[src/rtl/escalonador_quantum.sv]
// Round-robin quantum scheduler for two user processes plus the OS context.
// Emits a one-cycle dispatch code and a one-cycle return-to-OS pulse.
module escalonador_quantum #(
    parameter int NUM_PROC = 2
) (
    input  logic       clock,
    input  logic       reset,
    input  logic [4:0] quantum,
    input  logic       instr_retirada,
    input  logic       halt_usuario,
    input  logic       pedido_despacho,
    output logic       flag_faz_preempcao,
    output logic [1:0] jump_prog,
    output logic [1:0] processo_atual,
    output logic [4:0] contador_quantum,
    output logic [1:0] processos_vivos,
    output logic       todos_terminados
);

    typedef enum logic [1:0] {
        SO       = 2'd0,
        DESPACHO = 2'd1,
        USUARIO  = 2'd2,
        RETORNO  = 2'd3
    } estado_t;

    // Highest process id; starting from it makes the first dispatch pick P1.
    localparam logic [1:0] ULTIMO_INICIAL = NUM_PROC[1:0];

    estado_t    estado;
    logic [1:0] ultimo;
    logic [1:0] outro;
    logic [1:0] proximo;
    logic [1:0] vivos_apos_halt;

    function automatic logic [1:0] mascara(input logic [1:0] id);
        case (id)
            2'd1:    mascara = 2'b01;
            2'd2:    mascara = 2'b10;
            default: mascara = 2'b00;
        endcase
    endfunction

    // Round-robin pick: prefer the other process, fall back to the last one.
    always_comb begin
        outro           = (ultimo == 2'd1) ? 2'd2 : 2'd1;
        proximo         = 2'd0;
        vivos_apos_halt = processos_vivos & ~mascara(processo_atual);
        if ((processos_vivos & mascara(outro)) != 2'b00) begin
            proximo = outro;
        end else if ((processos_vivos & mascara(ultimo)) != 2'b00) begin
            proximo = ultimo;
        end else begin
            proximo = 2'd0;
        end
    end

    // Scheduler FSM with all outputs registered.
    always_ff @(posedge clock or posedge reset) begin
        if (reset) begin
            estado             <= SO;
            ultimo             <= ULTIMO_INICIAL;
            flag_faz_preempcao <= 1'b0;
            jump_prog          <= 2'd0;
            processo_atual     <= 2'd0;
            contador_quantum   <= 5'd0;
            processos_vivos    <= 2'b11;
            todos_terminados   <= 1'b0;
        end else begin
            case (estado)
                SO: begin
                    flag_faz_preempcao <= 1'b0;
                    if (pedido_despacho && (proximo != 2'd0)) begin
                        estado         <= DESPACHO;
                        jump_prog      <= proximo;
                        processo_atual <= proximo;
                        ultimo         <= proximo;
                    end else begin
                        jump_prog <= 2'd0;
                    end
                end
                DESPACHO: begin
                    jump_prog        <= 2'd0;
                    contador_quantum <= (quantum == 5'd0) ? 5'd1 : quantum;
                    estado           <= USUARIO;
                end
                USUARIO: begin
                    if (instr_retirada && (contador_quantum != 5'd0)) begin
                        contador_quantum <= contador_quantum - 5'd1;
                    end else begin
                        contador_quantum <= contador_quantum;
                    end
                    // HALT wins over expiry but both lead to a single return.
                    if (halt_usuario) begin
                        processos_vivos    <= vivos_apos_halt;
                        todos_terminados   <= (vivos_apos_halt == 2'b00);
                        flag_faz_preempcao <= 1'b1;
                        estado             <= RETORNO;
                    end else if (instr_retirada && (contador_quantum == 5'd1)) begin
                        flag_faz_preempcao <= 1'b1;
                        estado             <= RETORNO;
                    end else begin
                        flag_faz_preempcao <= 1'b0;
                    end
                end
                RETORNO: begin
                    flag_faz_preempcao <= 1'b0;
                    jump_prog          <= 2'd0;
                    processo_atual     <= 2'd0;
                    contador_quantum   <= 5'd0;
                    estado             <= SO;
                end
                default: begin
                    estado             <= SO;
                    flag_faz_preempcao <= 1'b0;
                    jump_prog          <= 2'd0;
                    processo_atual     <= 2'd0;
                    contador_quantum   <= 5'd0;
                end
            endcase
        end
    end

endmodule

[config.mk]
export PLATFORM = ihp-sg13g2
export DESIGN_NAME = escalonador_quantum
export DESIGN_NICKNAME = d
export VERILOG_FILES = /design/src/rtl/escalonador_quantum.sv
export SDC_FILE = /design/constraint.sdc
export NUM_CORES = 1
export LEC_CHECK = 0
export BUFFER_PORTS_ARGS = -buffer_cell sg13g2_buf_2
export CAP_MARGIN = 20
export CORE_MARGIN = 20
export CORE_UTILIZATION = 25
export DETAILED_ROUTE_END_ITERATION = 8
export REMOVE_ABC_BUFFERS = 1
export SYNTH_ARGS = -nofsm -noshare
export SYNTH_HDL_FRONTEND = slang
export SYNTH_SLANG_ARGS = --single-unit
export TNS_END_PERCENT = 100
[constraint.sdc]
create_clock -name clock -period 2.25 [get_ports clock]
set_input_delay 0.45 -clock clock [delete_from_list [all_inputs] [get_ports clock]]
set_output_delay 0.45 -clock clock [all_outputs]
set_load 0.1 [all_outputs]
==> out/results.ini, run 1 <==
[worst_hold_path]
hold_path_class = flip-flop to flip-flop
hold-path-endpoint = flag_faz_preempcao$_DFFE_PP0P_
hp-start = flag_faz_preempcao$_DFFE_PP0P_
hold_path_depth = 2

[timing]
setup_viol_count_final = 0
drv_fanout = 0
setup_repair_after_global_routing_missed_its_margin = false
tns_ns = 0
timing_hold_violations_final = 0
drv_slew = 0
clock.fmax_ghz = 0.8593
worst_clock_skew_ns = 0.003018
fin_ws_ns = 1.086
worst-slew-pin-transition_ns = 0.2221
max-slew-margin-rel_pct = 91.14
final.period_utilization_pct = 51.72
period_minus_slack_ns = 1.164

[setup_path]
worst_setup_path_startpoint = processos_vivos[1]$_DFFE_PP1P_
critPathCaptureType = output port
slowest_delay_ns = 0.23
cp_data_arrival_time_ns = 0.71
crit_chain = inv_1, buf_2
crit_cells = 2
kind_of_cell_adding_the_most_delay_to_the_critical_path = buffers and inverters
critPathBufInv = 2
slowest_stage = sg13g2_buf_2
timing.rr.end = todos_terminados$_DFFE_PP0P_
critical_path.reg2reg.startpoint = estado[1]$_DFFE_PP0P_
worstPathMaxFanout = 6
r2r_setup_slack_ns = 1.23
crit_type = flip-flop to output port
cp.required_ns = 1.80
number_of_cells_on_the_worst_reg_to_reg_path = 5
setup.worst_path.start_class = flip-flop

[floorplanning]
initial_cell_density_of_the_core_pct = 26.04
n_tap_cell = 0
boundary_pins = 23
row_count = 21
floorplan.core_area_mm2 = 0.006516
die_area_mm2 = 0.01498
die_x_um = 122.4
die_height_um = 122.4

[placed_design]
dpl-instance-area_mm2 = 0.001876
portBuffers = 22
post-place-ws_ns = 1.151
post-dp-hpwl_um = 2809
gp_congestion = 0.4980

[power]
switching_share_pct = 42.69
intPower_w = 0.0008303
seq_power_share_pct = 44.5
clkPwrFrac_pct = 10.9
ir_worst_vdd_uv = 2435
leakage_nw = 288.7
netSwitchingPower_w = 0.0006187
proportion_of_power_drawn_by_combinational_gates_pct = 44.6
power.total_w = 0.001449
power_density_mw_per_mm2 = 737.6

[global_routing]
grt_use_total_pct = 3.342
grt_antenna_before_repair = 0
first_global_vias = 822
grt_first_pass_wirelength_um = 5148
grt_start_max_net_pins = 9
gr-total-overflow = 0

[clock_tree]
clk_root_buffer_cell = sg13g2_buf_4
cts_tree = built
htreeDepth = 2
clk_latency_ns = 0.19
cts.repair_timing.setup_buffer_count = 0
cts_buffers = 5
cts.hold.buffers_added = 0
cts_repair_resize_count = 0
clock_transition_at_path_regs_ns = 0.04
clock-sinks = 17
clockBufferDepth = 2

[routing]
route.layer.metal2.wl_um = 1720
routed_wire_length_per_instance_um = 25.16
viasPerCell = 6.110
metal4_length_um = 154
detailedRoute.firstPassIterationCount = 4
first_iter_violations = 54
postRouteWirelength_um = 3422
metal3_wl_post_dr_um = 1547
vias = 831
drt.antenna.violating_nets = 0
drc = 0

[layout]
multi_input_logic_area_um2 = 772.9
final_nets = 145
antenna_cells = 0
post-route-cell-area_mm2 = 0.001965
regArea_um2 = 832.8
flow.area_growth_from_synthesis_pct = 15.83
n_fill_cell = 460
drive_above_1_share_pct = 23.53

[logic_synthesis]
cell_type_with_the_largest_total_area_after_synthesis = sg13g2_dfrbpq_1
yosys_register_bits = 17
synth_top_cell_area_share_pct = 49.09
ys_top_cells_by_area = sg13g2_dfrbpq_1 (49%), sg13g2_o21ai_1 (7.0%), sg13g2_a21oi_1 (4.8%), sg13g2_nand2_1 (4.7%), sg13g2_nor2_1 (3.9%)
mean_instance_size_in_the_synthesized_netlist_um2 = 16.31
synthesized_instance_count = 104
synth.cell_area_mm2 = 0.001696
seq_area_frac_synth_pct = 49.09
synth_cell_type_count = 28
ys_warn_count = 1
synth-main-ff-cell = sg13g2_dfrbpq_1

[run_status]
run_status = complete, no violations

[flow_run]
drv_cap = 0

worst min-delay path, stage by stage, from the launching register on:
cell             delay [ns]
sg13g2_dfrbpq_1        0.19
sg13g2_nand2_1         0.04
sg13g2_o21ai_1         0.05
through the flow:
| stage | hold slack [ns] | util, % | cells |
|---|---|---|---|
| floorplan | 0.3071 | - | 101 |
| global placement | 0.3051 | 28.79 | 128 |
| detailed placement | 0.3018 | 28.79 | 128 |
| CTS | 0.3146 | 30.16 | 136 |
| global route | 0.3373 | 30.16 | 136 |
| finish | 0.3154 | 30.16 | 136 |
area by class of cell:
class                      count  share of cell area [%]
sequential                    17                   42.38
multi-input combinational     78                   39.34
clock buffer                   5                   3.693
inverter                       6                   1.754
timing repair buffer          27                   12.00
clock inverter                 3                  0.8310
placed cells by master (no fill, tap or decap):
cell	n
sg13g2_xor2_1	2
sg13g2_and4_1	1
sg13g2_nor2b_1	2
sg13g2_or2_1	1
sg13g2_or3_1	3
sg13g2_or4_1	1
sg13g2_nor4_2	1
sg13g2_a21oi_1	9
sg13g2_nor2_1	9
sg13g2_nor4_1	2
sg13g2_nand2b_1	4
sg13g2_a22oi_1	3
sg13g2_nor3_1	2
sg13g2_buf_1	5
sg13g2_dfrbpq_1	17
sg13g2_nand2_2	1
sg13g2_nor2_2	1
sg13g2_buf_4	5
sg13g2_nand2_1	11
sg13g2_buf_2	22
sg13g2_a21o_1	2
sg13g2_nand3_1	2
sg13g2_mux2_1	3
sg13g2_nand3b_1	1
sg13g2_and2_1	3
sg13g2_inv_2	1
sg13g2_o21ai_1	13
sg13g2_inv_1	8
sg13g2_nand2b_2	1
synthesized netlist by cell type (2+ instances only):
master	count
sg13g2_inv_1	5
sg13g2_nand2_1	11
sg13g2_o21ai_1	13
sg13g2_dfrbpq_1	17
sg13g2_nand2b_1	4
sg13g2_and2_1	3
sg13g2_buf_8	2
sg13g2_nor3_1	2
sg13g2_nor2b_1	2
sg13g2_a21o_1	2
sg13g2_nor2_1	9
sg13g2_xor2_1	2
sg13g2_a22oi_1	3
sg13g2_mux2_1	3
sg13g2_a21oi_1	9
sg13g2_nand3_1	2
sg13g2_nor4_1	2
sg13g2_or3_1	3
worst max path at each step:
stage	to
6_report	processos_vivos[1]
5_1_grt	processos_vivos[1]
4_1_cts	processos_vivos[1]
3_5_place_dp	contador_quantum[1]$_DFFE_PP0P_
3_3_place_gp	contador_quantum[1]$_DFFE_PP0P_
2_1_floorplan	contador_quantum[2]$_DFFE_PP0P_
power groups by stage:
stage	clock network (W)	registers (W)	logic, W
6_report	0.000158	0.000645	0.000646
5_1_grt	0.000183	0.000658	0.000691
4_1_cts	0.000166	0.000645	0.000654
3_5_place_dp	0	0.000649	0.000651
3_3_place_gp	0	0.000646	0.000644
2_1_floorplan	0	0.000890	0.000250
sequential cells by signal, summed over array words and instances, names as in the netlist:
register,flops
processos_vivos,2
contador_quantum,5
ultimo,2
jump_prog,2
flag_faz_preempcao,1
todos_terminados,1
processo_atual,2
estado,2
kinds of logic (layout without fill, tap and decap cells):
family / Yosys count / after routing / share of synthesized area, %
mux: 3 / 3 / 3.209
compound gates: 27 / 27 / 15.18
buf+inv: 9 / 41 / 5.348
xor+xnor: 2 / 2 / 1.711
simple gates: 46 / 46 / 25.46
flops: 17 / 17 / 49.09
metal layers:
metal,track usage (%),share of wire (%)
Metal2,8.147,50
Metal3,5.450,45
Metal4,0.09737,4.5
Metal5,0,0
No activity file was read; power rests on OpenSTA's default activity.
==> inputs of run 2 (changes only) <==
--- a/config.mk
+++ b/config.mk
@@ -5,6 +5,7 @@
 export SDC_FILE = /design/constraint.sdc
 export NUM_CORES = 1
 export LEC_CHECK = 0
+export ABC_AREA = 1
 export BUFFER_PORTS_ARGS = -buffer_cell sg13g2_buf_2
 export CAP_MARGIN = 20
 export CORE_MARGIN = 20
==> constraint.sdc (replaced) <==
create_clock -name clock -period 1 [get_ports clock]
set_input_delay 0.2 -clock clock [delete_from_list [all_inputs] [get_ports clock]]
set_output_delay 0.2 -clock clock [all_outputs]
set_load 0.1 [all_outputs]
==> run 2 against run 1 <==
Sequential power increased by 42%. Sequential cell count unchanged. Wire length decreased by 3.0%. Critical path type is now flip-flop to flip-flop. Largest cell class unchanged.
==> out/results.ini, run 2 <==
[global_routing]
first_global_vias = 734  ; was 822
gr-total-overflow = 0  ; unchanged
grt_use_total_pct = 3.309  ; was 3.342%
grt_antenna_before_repair = 0  ; unchanged
grt_first_pass_wirelength_um = 4860  ; was 5148 um
grt_start_max_net_pins = 9  ; unchanged

[routing]
detailedRoute.firstPassIterationCount = 4  ; unchanged
vias = 745  ; was 831
first_iter_violations = 64  ; was 54
metal4_length_um = 12  ; was 154 um
routed_wire_length_per_instance_um = 24.22  ; was 25.16 um
postRouteWirelength_um = 3318  ; was 3422 um
viasPerCell = 5.438  ; was 6.110
drt.antenna.violating_nets = 0  ; unchanged
route.layer.metal2.wl_um = 1826  ; was 1720 um
metal3_wl_post_dr_um = 1479  ; was 1547 um
topRoutingLayerUsed = Metal4  ; unchanged
drc = 0  ; unchanged

[logic_synthesis]
seq_area_frac_synth_pct = 53.75  ; was 49.09%
synth_cell_type_count = 17  ; was 28
yosys_register_bits = 17  ; unchanged
cell_type_with_the_largest_total_area_after_synthesis = sg13g2_dfrbpq_1  ; unchanged
ys_top_cells_by_area = sg13g2_dfrbpq_1 (54%), sg13g2_nand2_1 (9.8%), sg13g2_nand3_1 (5.3%), sg13g2_nor2_1 (4.7%), sg13g2_o21ai_1 (4.7%)  ; was sg13g2_dfrbpq_1 (49%), sg13g2_o21ai_1 (7.0%), sg13g2_a21oi_1 (4.8%), sg13g2_nand2_1 (4.7%), sg13g2_nor2_1 (3.9%)
synthesized_instance_count = 103  ; was 104
synth.top_cells.by_count = sg13g2_nand2_1 (21), sg13g2_dfrbpq_1 (17), sg13g2_inv_1 (13), sg13g2_nor2_1 (10), sg13g2_nand3_1 (9)  ; was sg13g2_dfrbpq_1 (17), sg13g2_o21ai_1 (13), sg13g2_nand2_1 (11), sg13g2_a21oi_1 (9), sg13g2_nor2_1 (9)
synth_top_cell_area_share_pct = 53.75  ; was 49.09%
synth-main-ff-cell = sg13g2_dfrbpq_1  ; unchanged
ys_warn_count = 1  ; unchanged
synth.cell_area_mm2 = 0.001549  ; was 0.001696 mm2
post-synth-top-count-cell = sg13g2_nand2_1  ; was sg13g2_dfrbpq_1
mean_instance_size_in_the_synthesized_netlist_um2 = 15.04  ; was 16.31 um2

[worst_hold_path]
hold_path_class = input pin to flip-flop  ; was flip-flop to flip-flop

[clock_tree]
clk_latency_ns = 0.19  ; about the same
cts_tree = built  ; unchanged
cts.repair_timing.setup_buffer_count = 0  ; unchanged
cts.hold.buffers_added = 0  ; unchanged
clock-sinks = 17  ; unchanged
clockBufferDepth = 2  ; unchanged
cts_repair_resize_count = 0  ; unchanged
cts_buffers = 5  ; unchanged
clk_root_buffer_cell = sg13g2_buf_4  ; unchanged
clock_transition_at_path_regs_ns = 0.04  ; about the same
htreeDepth = 2  ; unchanged

[placed_design]
post-place-ws_ns = 0.04821  ; was 1.151 ns
post-dp-hpwl_um = 2676  ; was 2809 um
dpl-instance-area_mm2 = 0.001796  ; was 0.001876 mm2
gp_congestion = 0.4972  ; was 0.4980
portBuffers = 22  ; unchanged
placedCellCount = 129  ; was 128

[layout]
flip_flop_count_of_the_largest_register_after_layout = 5  ; unchanged
regArea_um2 = 836.4  ; was 832.8 um2
multi_input_logic_area_um2 = 609.6  ; was 772.9 um2
top_register = contador_quantum  ; unchanged
drive_above_1_share_pct = 30.66  ; was 23.53%
n_fill_cell = 422  ; was 460
post-route-cell-area_mm2 = 0.001891  ; was 0.001965 mm2
final_util_pct = 31.96  ; was 30.16%
final_nets = 146  ; was 145
instances_no_fill = 137  ; was 136
antenna_cells = 0  ; unchanged
layout_commonest_cell = sg13g2_buf_2  ; unchanged
flow.area_growth_from_synthesis_pct = 22.01  ; was 15.83%
layout.cells.most_common_list = sg13g2_buf_2 (24), sg13g2_nand2_1 (21), sg13g2_inv_1 (16)  ; was sg13g2_buf_2 (22), sg13g2_dfrbpq_1 (17), sg13g2_o21ai_1 (13)

[timing]
timing_hold_violations_final = 0  ; unchanged
max-slew-margin-rel_pct = 90.95  ; was 91.14%
worst_clock_skew_ns = 0.002371  ; was 0.003018 ns
clock.fmax_ghz = 1.036
fin_ws_ns = 0.03462  ; was 1.086 ns
final.period_utilization_pct = 96.54
worst-slew-pin-transition_ns = 0.2269  ; was 0.2221 ns
drv_fanout = 0  ; unchanged
setup_viol_count_final = 0  ; unchanged
period_minus_slack_ns = 0.9654
drv_slew = 0  ; unchanged

[power]
clkPwrFrac_pct = 26.8  ; was 10.9%
ir_worst_vdd_uv = 7999  ; was 2435 uV
switching_share_pct = 16.82  ; was 42.69%
seq_power_share_pct = 67.4  ; was 44.5%
power.total_w = 0.001359  ; was 0.001449 W
leakage_nw = 255.3  ; was 288.7 nW
power_density_mw_per_mm2 = 719.0  ; was 737.6 mW/mm2
netSwitchingPower_w = 0.0002286  ; was 0.0006187 W
proportion_of_power_drawn_by_combinational_gates_pct = 5.8  ; was 44.6%
intPower_w = 0.001130  ; was 0.0008303 W

[floorplanning]
die_area_mm2 = 0.01410  ; was 0.01498 mm2
boundary_pins = 23  ; unchanged
row_count = 20  ; was 21
floorplan.core_area_mm2 = 0.005915  ; was 0.006516 mm2
n_tap_cell = 0  ; unchanged
initial_cell_density_of_the_core_pct = 26.20  ; was 26.04%
die_height_um = 118.7  ; was 122.4 um
die_x_um = 118.7  ; was 122.4 um

[run_status]
run_status = complete, no violations  ; unchanged

[setup_path]
setup.worst_path.start_class = flip-flop  ; unchanged
kind_of_cell_adding_the_most_delay_to_the_critical_path = simple AND/OR/NAND/NOR gates  ; was buffers and inverters
worst_path_most_repeated_cell = sg13g2_o21ai_1
worstPathMaxFanout = 5  ; was 6
cp_data_arrival_time_ns = 1.03  ; was 0.71 ns
critPathBufInv = 1  ; was 2
crit_chain = nor3_2, nand2_1, nand2b_1, nand2_2, buf_2, o21ai_1, o21ai_1  ; was inv_1, buf_2
critPathCaptureType = flip-flop  ; was output port
cp.required_ns = 1.06  ; was 1.80 ns
crit_type = flip-flop to flip-flop  ; was flip-flop to output port
slowest_delay_ns = 0.22  ; was 0.23 ns
slowest_stage = sg13g2_dfrbpq_2  ; was sg13g2_buf_2

[flow_run]
drv_cap = 0  ; unchanged

==> run 2: cell count changes after synthesis, moves of 3 or more <==
cell | previous run | this run
sg13g2_nand2_1 | 11 | 21
sg13g2_inv_1 | 5 | 13
sg13g2_nand3_1 | 2 | 9
sg13g2_o21ai_1 | 13 | 8
sg13g2_a21oi_1 | 9 | 6
sg13g2_and2_1 | 3 | 0
sg13g2_mux2_1 | 3 | 0
sg13g2_nand2b_1 | 4 | 1
sg13g2_nor2_2 | 1 | 4
sg13g2_or3_1 | 3 | 0
sg13g2_xnor2_1 | 0 | 3
==> run 2: cells by family after synthesis <==
family	synth area share [%]
buf+inv	6.909
xor+xnor	2.810
flops	53.75
simple gates	26.93
compound gates	9.597
==> run 2: power by group through the flow <==
stage | Clock, W | Combinational [W] | Sequential [W]
6_report | 0.000364 | 0.0000793 | 0.000916
5_1_grt | 0.000413 | 0.0000854 | 0.000915
2_1_floorplan | 0 | 0.0000250 | 0.000944
4_1_cts | 0.000379 | 0.0000796 | 0.000913
3_3_place_gp | 0 | 0.0000777 | 0.000924
3_5_place_dp | 0 | 0.0000790 | 0.000924
==> run 2: final timing paths <==
path / startpoint / cells past startpoint / slack, ns / endpoint
max: contador_quantum[3]$_DFFE_PP0P_ / 7 / 0.03 / contador_quantum[0]$_DFFE_PP0P_
min: quantum[4] / 3 / 0.21 / contador_quantum[4]$_DFFE_PP0P_
max reg2reg: contador_quantum[3]$_DFFE_PP0P_ / 7 / 0.03 / contador_quantum[0]$_DFFE_PP0P_
min reg2reg: jump_prog[0]$_DFFE_PP0P_ / 2 / 0.30 / jump_prog[0]$_DFFE_PP0P_
max in group asynchronous: reset / 3 / 0.44 / todos_terminados$_DFFE_PP0P_
min in group asynchronous: reset / 2 / 0.40 / estado[1]$_DFFE_PP0P_
==> run 2: worst min-delay path, cell delays in order <==
cell and delay, ns:
sg13g2_buf_2 0.06, sg13g2_nand3_1 0.05, sg13g2_nand2_1 0.05
==> run 2: routing by layer <==
metal | global-route usage, % | up-vias
Metal1 | - | 413
Metal2 | 8.211 | 328
Metal3 | 5.380 | 4
Metal4 | 0 | 0
Metal5 | 0 | -
==> run 2: final cells by class <==
class	instances	share of cell area (%)
sequential	17	44.24
multi-input combinational	69	32.25
timing repair buffer	26	13.15
inverter	17	5.662
clock buffer	5	3.839
clock inverter	3	0.8637
==> run 2: stage by stage <==
stage	setup TNS, ns	hold WS (ns)
3_3_place_gp	0	0.2908
4_1_cts	0	0.1970
2_1_floorplan	-0.2793	0.2765
5_1_grt	-0.01358	0.1955
6_report	0	0.2070
3_5_place_dp	0	0.2920
==> inputs of run 3 (changes only) <==
--- a/config.mk
+++ b/config.mk
@@ -8,9 +8,11 @@
 export ABC_AREA = 1
 export BUFFER_PORTS_ARGS = -buffer_cell sg13g2_buf_2
 export CAP_MARGIN = 20
-export CORE_MARGIN = 20
-export CORE_UTILIZATION = 25
+export CORE_AREA = 20 20 83 86
 export DETAILED_ROUTE_END_ITERATION = 8
+export DIE_AREA = 0 0 103 106
+export PLACE_DENSITY = 0.65
+export RECOVER_POWER = 100
 export REMOVE_ABC_BUFFERS = 1
 export SYNTH_ARGS = -nofsm -noshare
 export SYNTH_HDL_FRONTEND = slang
==> run 3 against run 2 <==
Critical endpoint is now contador_quantum[0]. Setup slack gained 0.039 ns. Count of clock-buffer cells in the layout stayed put. Largest cell class unchanged. Power decreased by 8.5%. Combinational power is 2% lower.
==> out/results.ini, run 3 (synthesis results as in run 2) <==
[placed_design]
gp_congestion = 0.4715  ; was 0.4972
post-dp-hpwl_um = 2371  ; was 2676 um
placedCellCount = 130  ; was 129
portBuffers = 22  ; unchanged
post-place-ws_ns = 0.08716  ; was 0.04821 ns

[floorplanning]
n_tap_cell = 0  ; unchanged
floorplan.core_area_mm2 = 0.003774  ; was 0.005915 mm2
row_count = 16  ; was 20
die_height_um = 106  ; was 118.7 um
boundary_pins = 23  ; unchanged
die_area_mm2 = 0.01092  ; was 0.01410 mm2
initial_cell_density_of_the_core_pct = 41.06  ; was 26.20%
die_x_um = 103  ; was 118.7 um

[power]
proportion_of_power_drawn_by_combinational_gates_pct = 6.3  ; was 5.8%
power_density_mw_per_mm2 = 665.3  ; was 719.0 mW/mm2
switching_share_pct = 16.40  ; was 16.82%
seq_power_share_pct = 73.1  ; was 67.4%
netSwitchingPower_w = 0.0002039  ; was 0.0002286 W
clkPwrFrac_pct = 20.6  ; was 26.8%
ir_worst_vdd_uv = 5060  ; was 7999 uV
intPower_w = 0.001039  ; was 0.001130 W
leakage_nw = 124.3  ; was 255.3 nW

[timing]
worst-slew-pin-transition_ns = 0.2431  ; was 0.2269 ns
max-slew-margin-rel_pct = 90.30  ; was 90.95%
timing_hold_violations_final = 0  ; unchanged
drv_fanout = 0  ; unchanged
setup_repair_after_global_routing_missed_its_margin = false
fin_ws_ns = 0.07367  ; was 0.03462 ns
clock.fmax_ghz = 1.080  ; was 1.036 GHz
final.period_utilization_pct = 92.63  ; was 96.54%
setup_viol_count_final = 0  ; unchanged
worst_clock_skew_ns = 0.005344  ; was 0.002371 ns
period_minus_slack_ns = 0.9263  ; was 0.9654 ns
drv_slew = 0  ; unchanged

[setup_path]
critPathCaptureType = output port  ; was flip-flop
setup.worst_path.start_class = flip-flop  ; unchanged
cp.required_ns = 0.80  ; was 1.06 ns
slowest_stage = sg13g2_dfrbpq_1  ; was sg13g2_dfrbpq_2
worstPathMaxFanout = 5  ; unchanged
slowest_delay_ns = 0.20  ; was 0.22 ns
cp_data_arrival_time_ns = 0.73  ; was 1.03 ns
crit_chain = buf_1, buf_4  ; was nor3_2, nand2_1, nand2b_1, nand2_2, buf_2, o21ai_1, o21ai_1
crit_type = flip-flop to output port  ; was flip-flop to flip-flop

[clock_tree]
clock_transition_at_path_regs_ns = 0.05  ; was 0.04 ns
cts_buffers = 5  ; unchanged
htreeDepth = 2  ; unchanged
clk_root_buffer_cell = sg13g2_buf_2  ; was sg13g2_buf_4
clockBufferDepth = 2  ; unchanged
cts.hold.buffers_added = 0  ; unchanged
cts_tree = built  ; unchanged
clock-sinks = 17  ; unchanged
clk_latency_ns = 0.19  ; about the same

[routing]
route.layer.metal2.wl_um = 1660  ; was 1826 um
drc = 0  ; unchanged
first_iter_violations = 49  ; was 64
vias = 733  ; was 745
routed_wire_length_per_instance_um = 20.99  ; was 24.22 um
metal4_length_um = 49  ; was 12 um
drt.antenna.violating_nets = 0  ; unchanged
postRouteWirelength_um = 2959  ; was 3318 um
detailedRoute.firstPassIterationCount = 2  ; was 4
viasPerCell = 5.199  ; was 5.438
metal3_wl_post_dr_um = 1249  ; was 1479 um

[global_routing]
gr-total-overflow = 0  ; unchanged
grt_antenna_before_repair = 0  ; unchanged
grt_start_max_net_pins = 9  ; unchanged
first_global_vias = 788  ; was 734
grt_first_pass_wirelength_um = 4910  ; was 4860 um
grt_use_total_pct = 4.248  ; was 3.309%

[layout]
final_nets = 150  ; was 146
layout_commonest_cell = sg13g2_buf_2  ; unchanged
flow.area_growth_from_synthesis_pct = 20.61  ; was 22.01%
instances_no_fill = 141  ; was 137
drive_above_1_share_pct = 25.53  ; was 30.66%
top_register = contador_quantum  ; unchanged
flip_flop_count_of_the_largest_register_after_layout = 5  ; unchanged
layout.cells.most_common_list = sg13g2_buf_2 (26), sg13g2_nand2_1 (21), sg13g2_inv_1 (18)  ; was sg13g2_buf_2 (24), sg13g2_nand2_1 (21), sg13g2_inv_1 (16)
antenna_cells = 0  ; unchanged
final_util_pct = 49.52  ; was 31.96%

[worst_hold_path]
hold_path_class = input pin to flip-flop  ; unchanged

[run_status]
run_status = complete, no violations  ; unchanged

[flow_run]
drv_cap = 0  ; unchanged

==> run 3: layout make-up <==
type | instances | area [um2]
Fill cell | 241 | 1905
Sequential cell | 17 | 834.6
Multi-Input combinational cell | 69 | 609.6
Timing Repair Buffer | 30 | 263.1
Inverter | 17 | 99.79
Clock buffer | 5 | 45.36
Clock inverter | 3 | 16.33
==> run 3: power groups by stage <==
stage | clock (W) | combinational [W] | sequential, W
2_1_floorplan | 0 | 0.0000250 | 0.000944
3_3_place_gp | 0 | 0.0000768 | 0.000921
3_5_place_dp | 0 | 0.0000765 | 0.000921
4_1_cts | 0.000265 | 0.0000770 | 0.000907
5_1_grt | 0.000298 | 0.0000841 | 0.000907
6_report | 0.000257 | 0.0000777 | 0.000909
==> run 3: timing repair <==
action,CTS,global route
setup buffers,0,3
resized for setup,0,2
setup endpoints to repair,0,3
==> run 3: final timing paths <==
path                                                         to                            start  cells past startpoint  slack [ns]
worst min-delay path            contador_quantum[4]$_DFFE_PP0P_                       quantum[4]                      3        0.21
worst min register to register         jump_prog[1]$_DFFE_PP0P_         jump_prog[1]$_DFFE_PP0P_                      2        0.30
max in group asynchronous                 ultimo[0]$_DFFE_PP0P_                            reset                      3        0.46
min in group asynchronous                 estado[0]$_DFFE_PP0P_                            reset                      2        0.23
worst max register to register  contador_quantum[1]$_DFFE_PP0P_  contador_quantum[3]$_DFFE_PP0P_                      7        0.10
worst max-delay path                        contador_quantum[0]  contador_quantum[0]$_DFFE_PP0P_                      2        0.07
==> run 3: critical path, delay by kind of cell, from the launching register on <==
family / cells / cell delay [ns]
buf+inv: 2 / 0.34
flops: 1 / 0.20
==> run 3: metrics by stage <==
| step | cell area [um2] | total power, W | hold WS (ns) | TNS (ns) |
|---|---|---|---|---|
| after floorplan | 1550 | 0.0009692 | 0.2765 | -0.2793 |
| after global placement | 1785 | 0.0009981 | 0.2884 | 0 |
| after detailed placement | 1785 | 0.0009980 | 0.2920 | 0 |
| after CTS | 1847 | 0.001249 | 0.1996 | 0 |
| after global routing | 1869 | 0.001289 | 0.2081 | 0 |
| final | 1869 | 0.001243 | 0.2114 | 0 |
==> run 3: per-layer routing <==
metal	global-route usage (%)	share of wire, %	vias up
Metal1	-	-	418
Metal2	11.08	56	307
Metal3	6.583	42	8
Metal4	0	1.7	0
Metal5	0	0	-
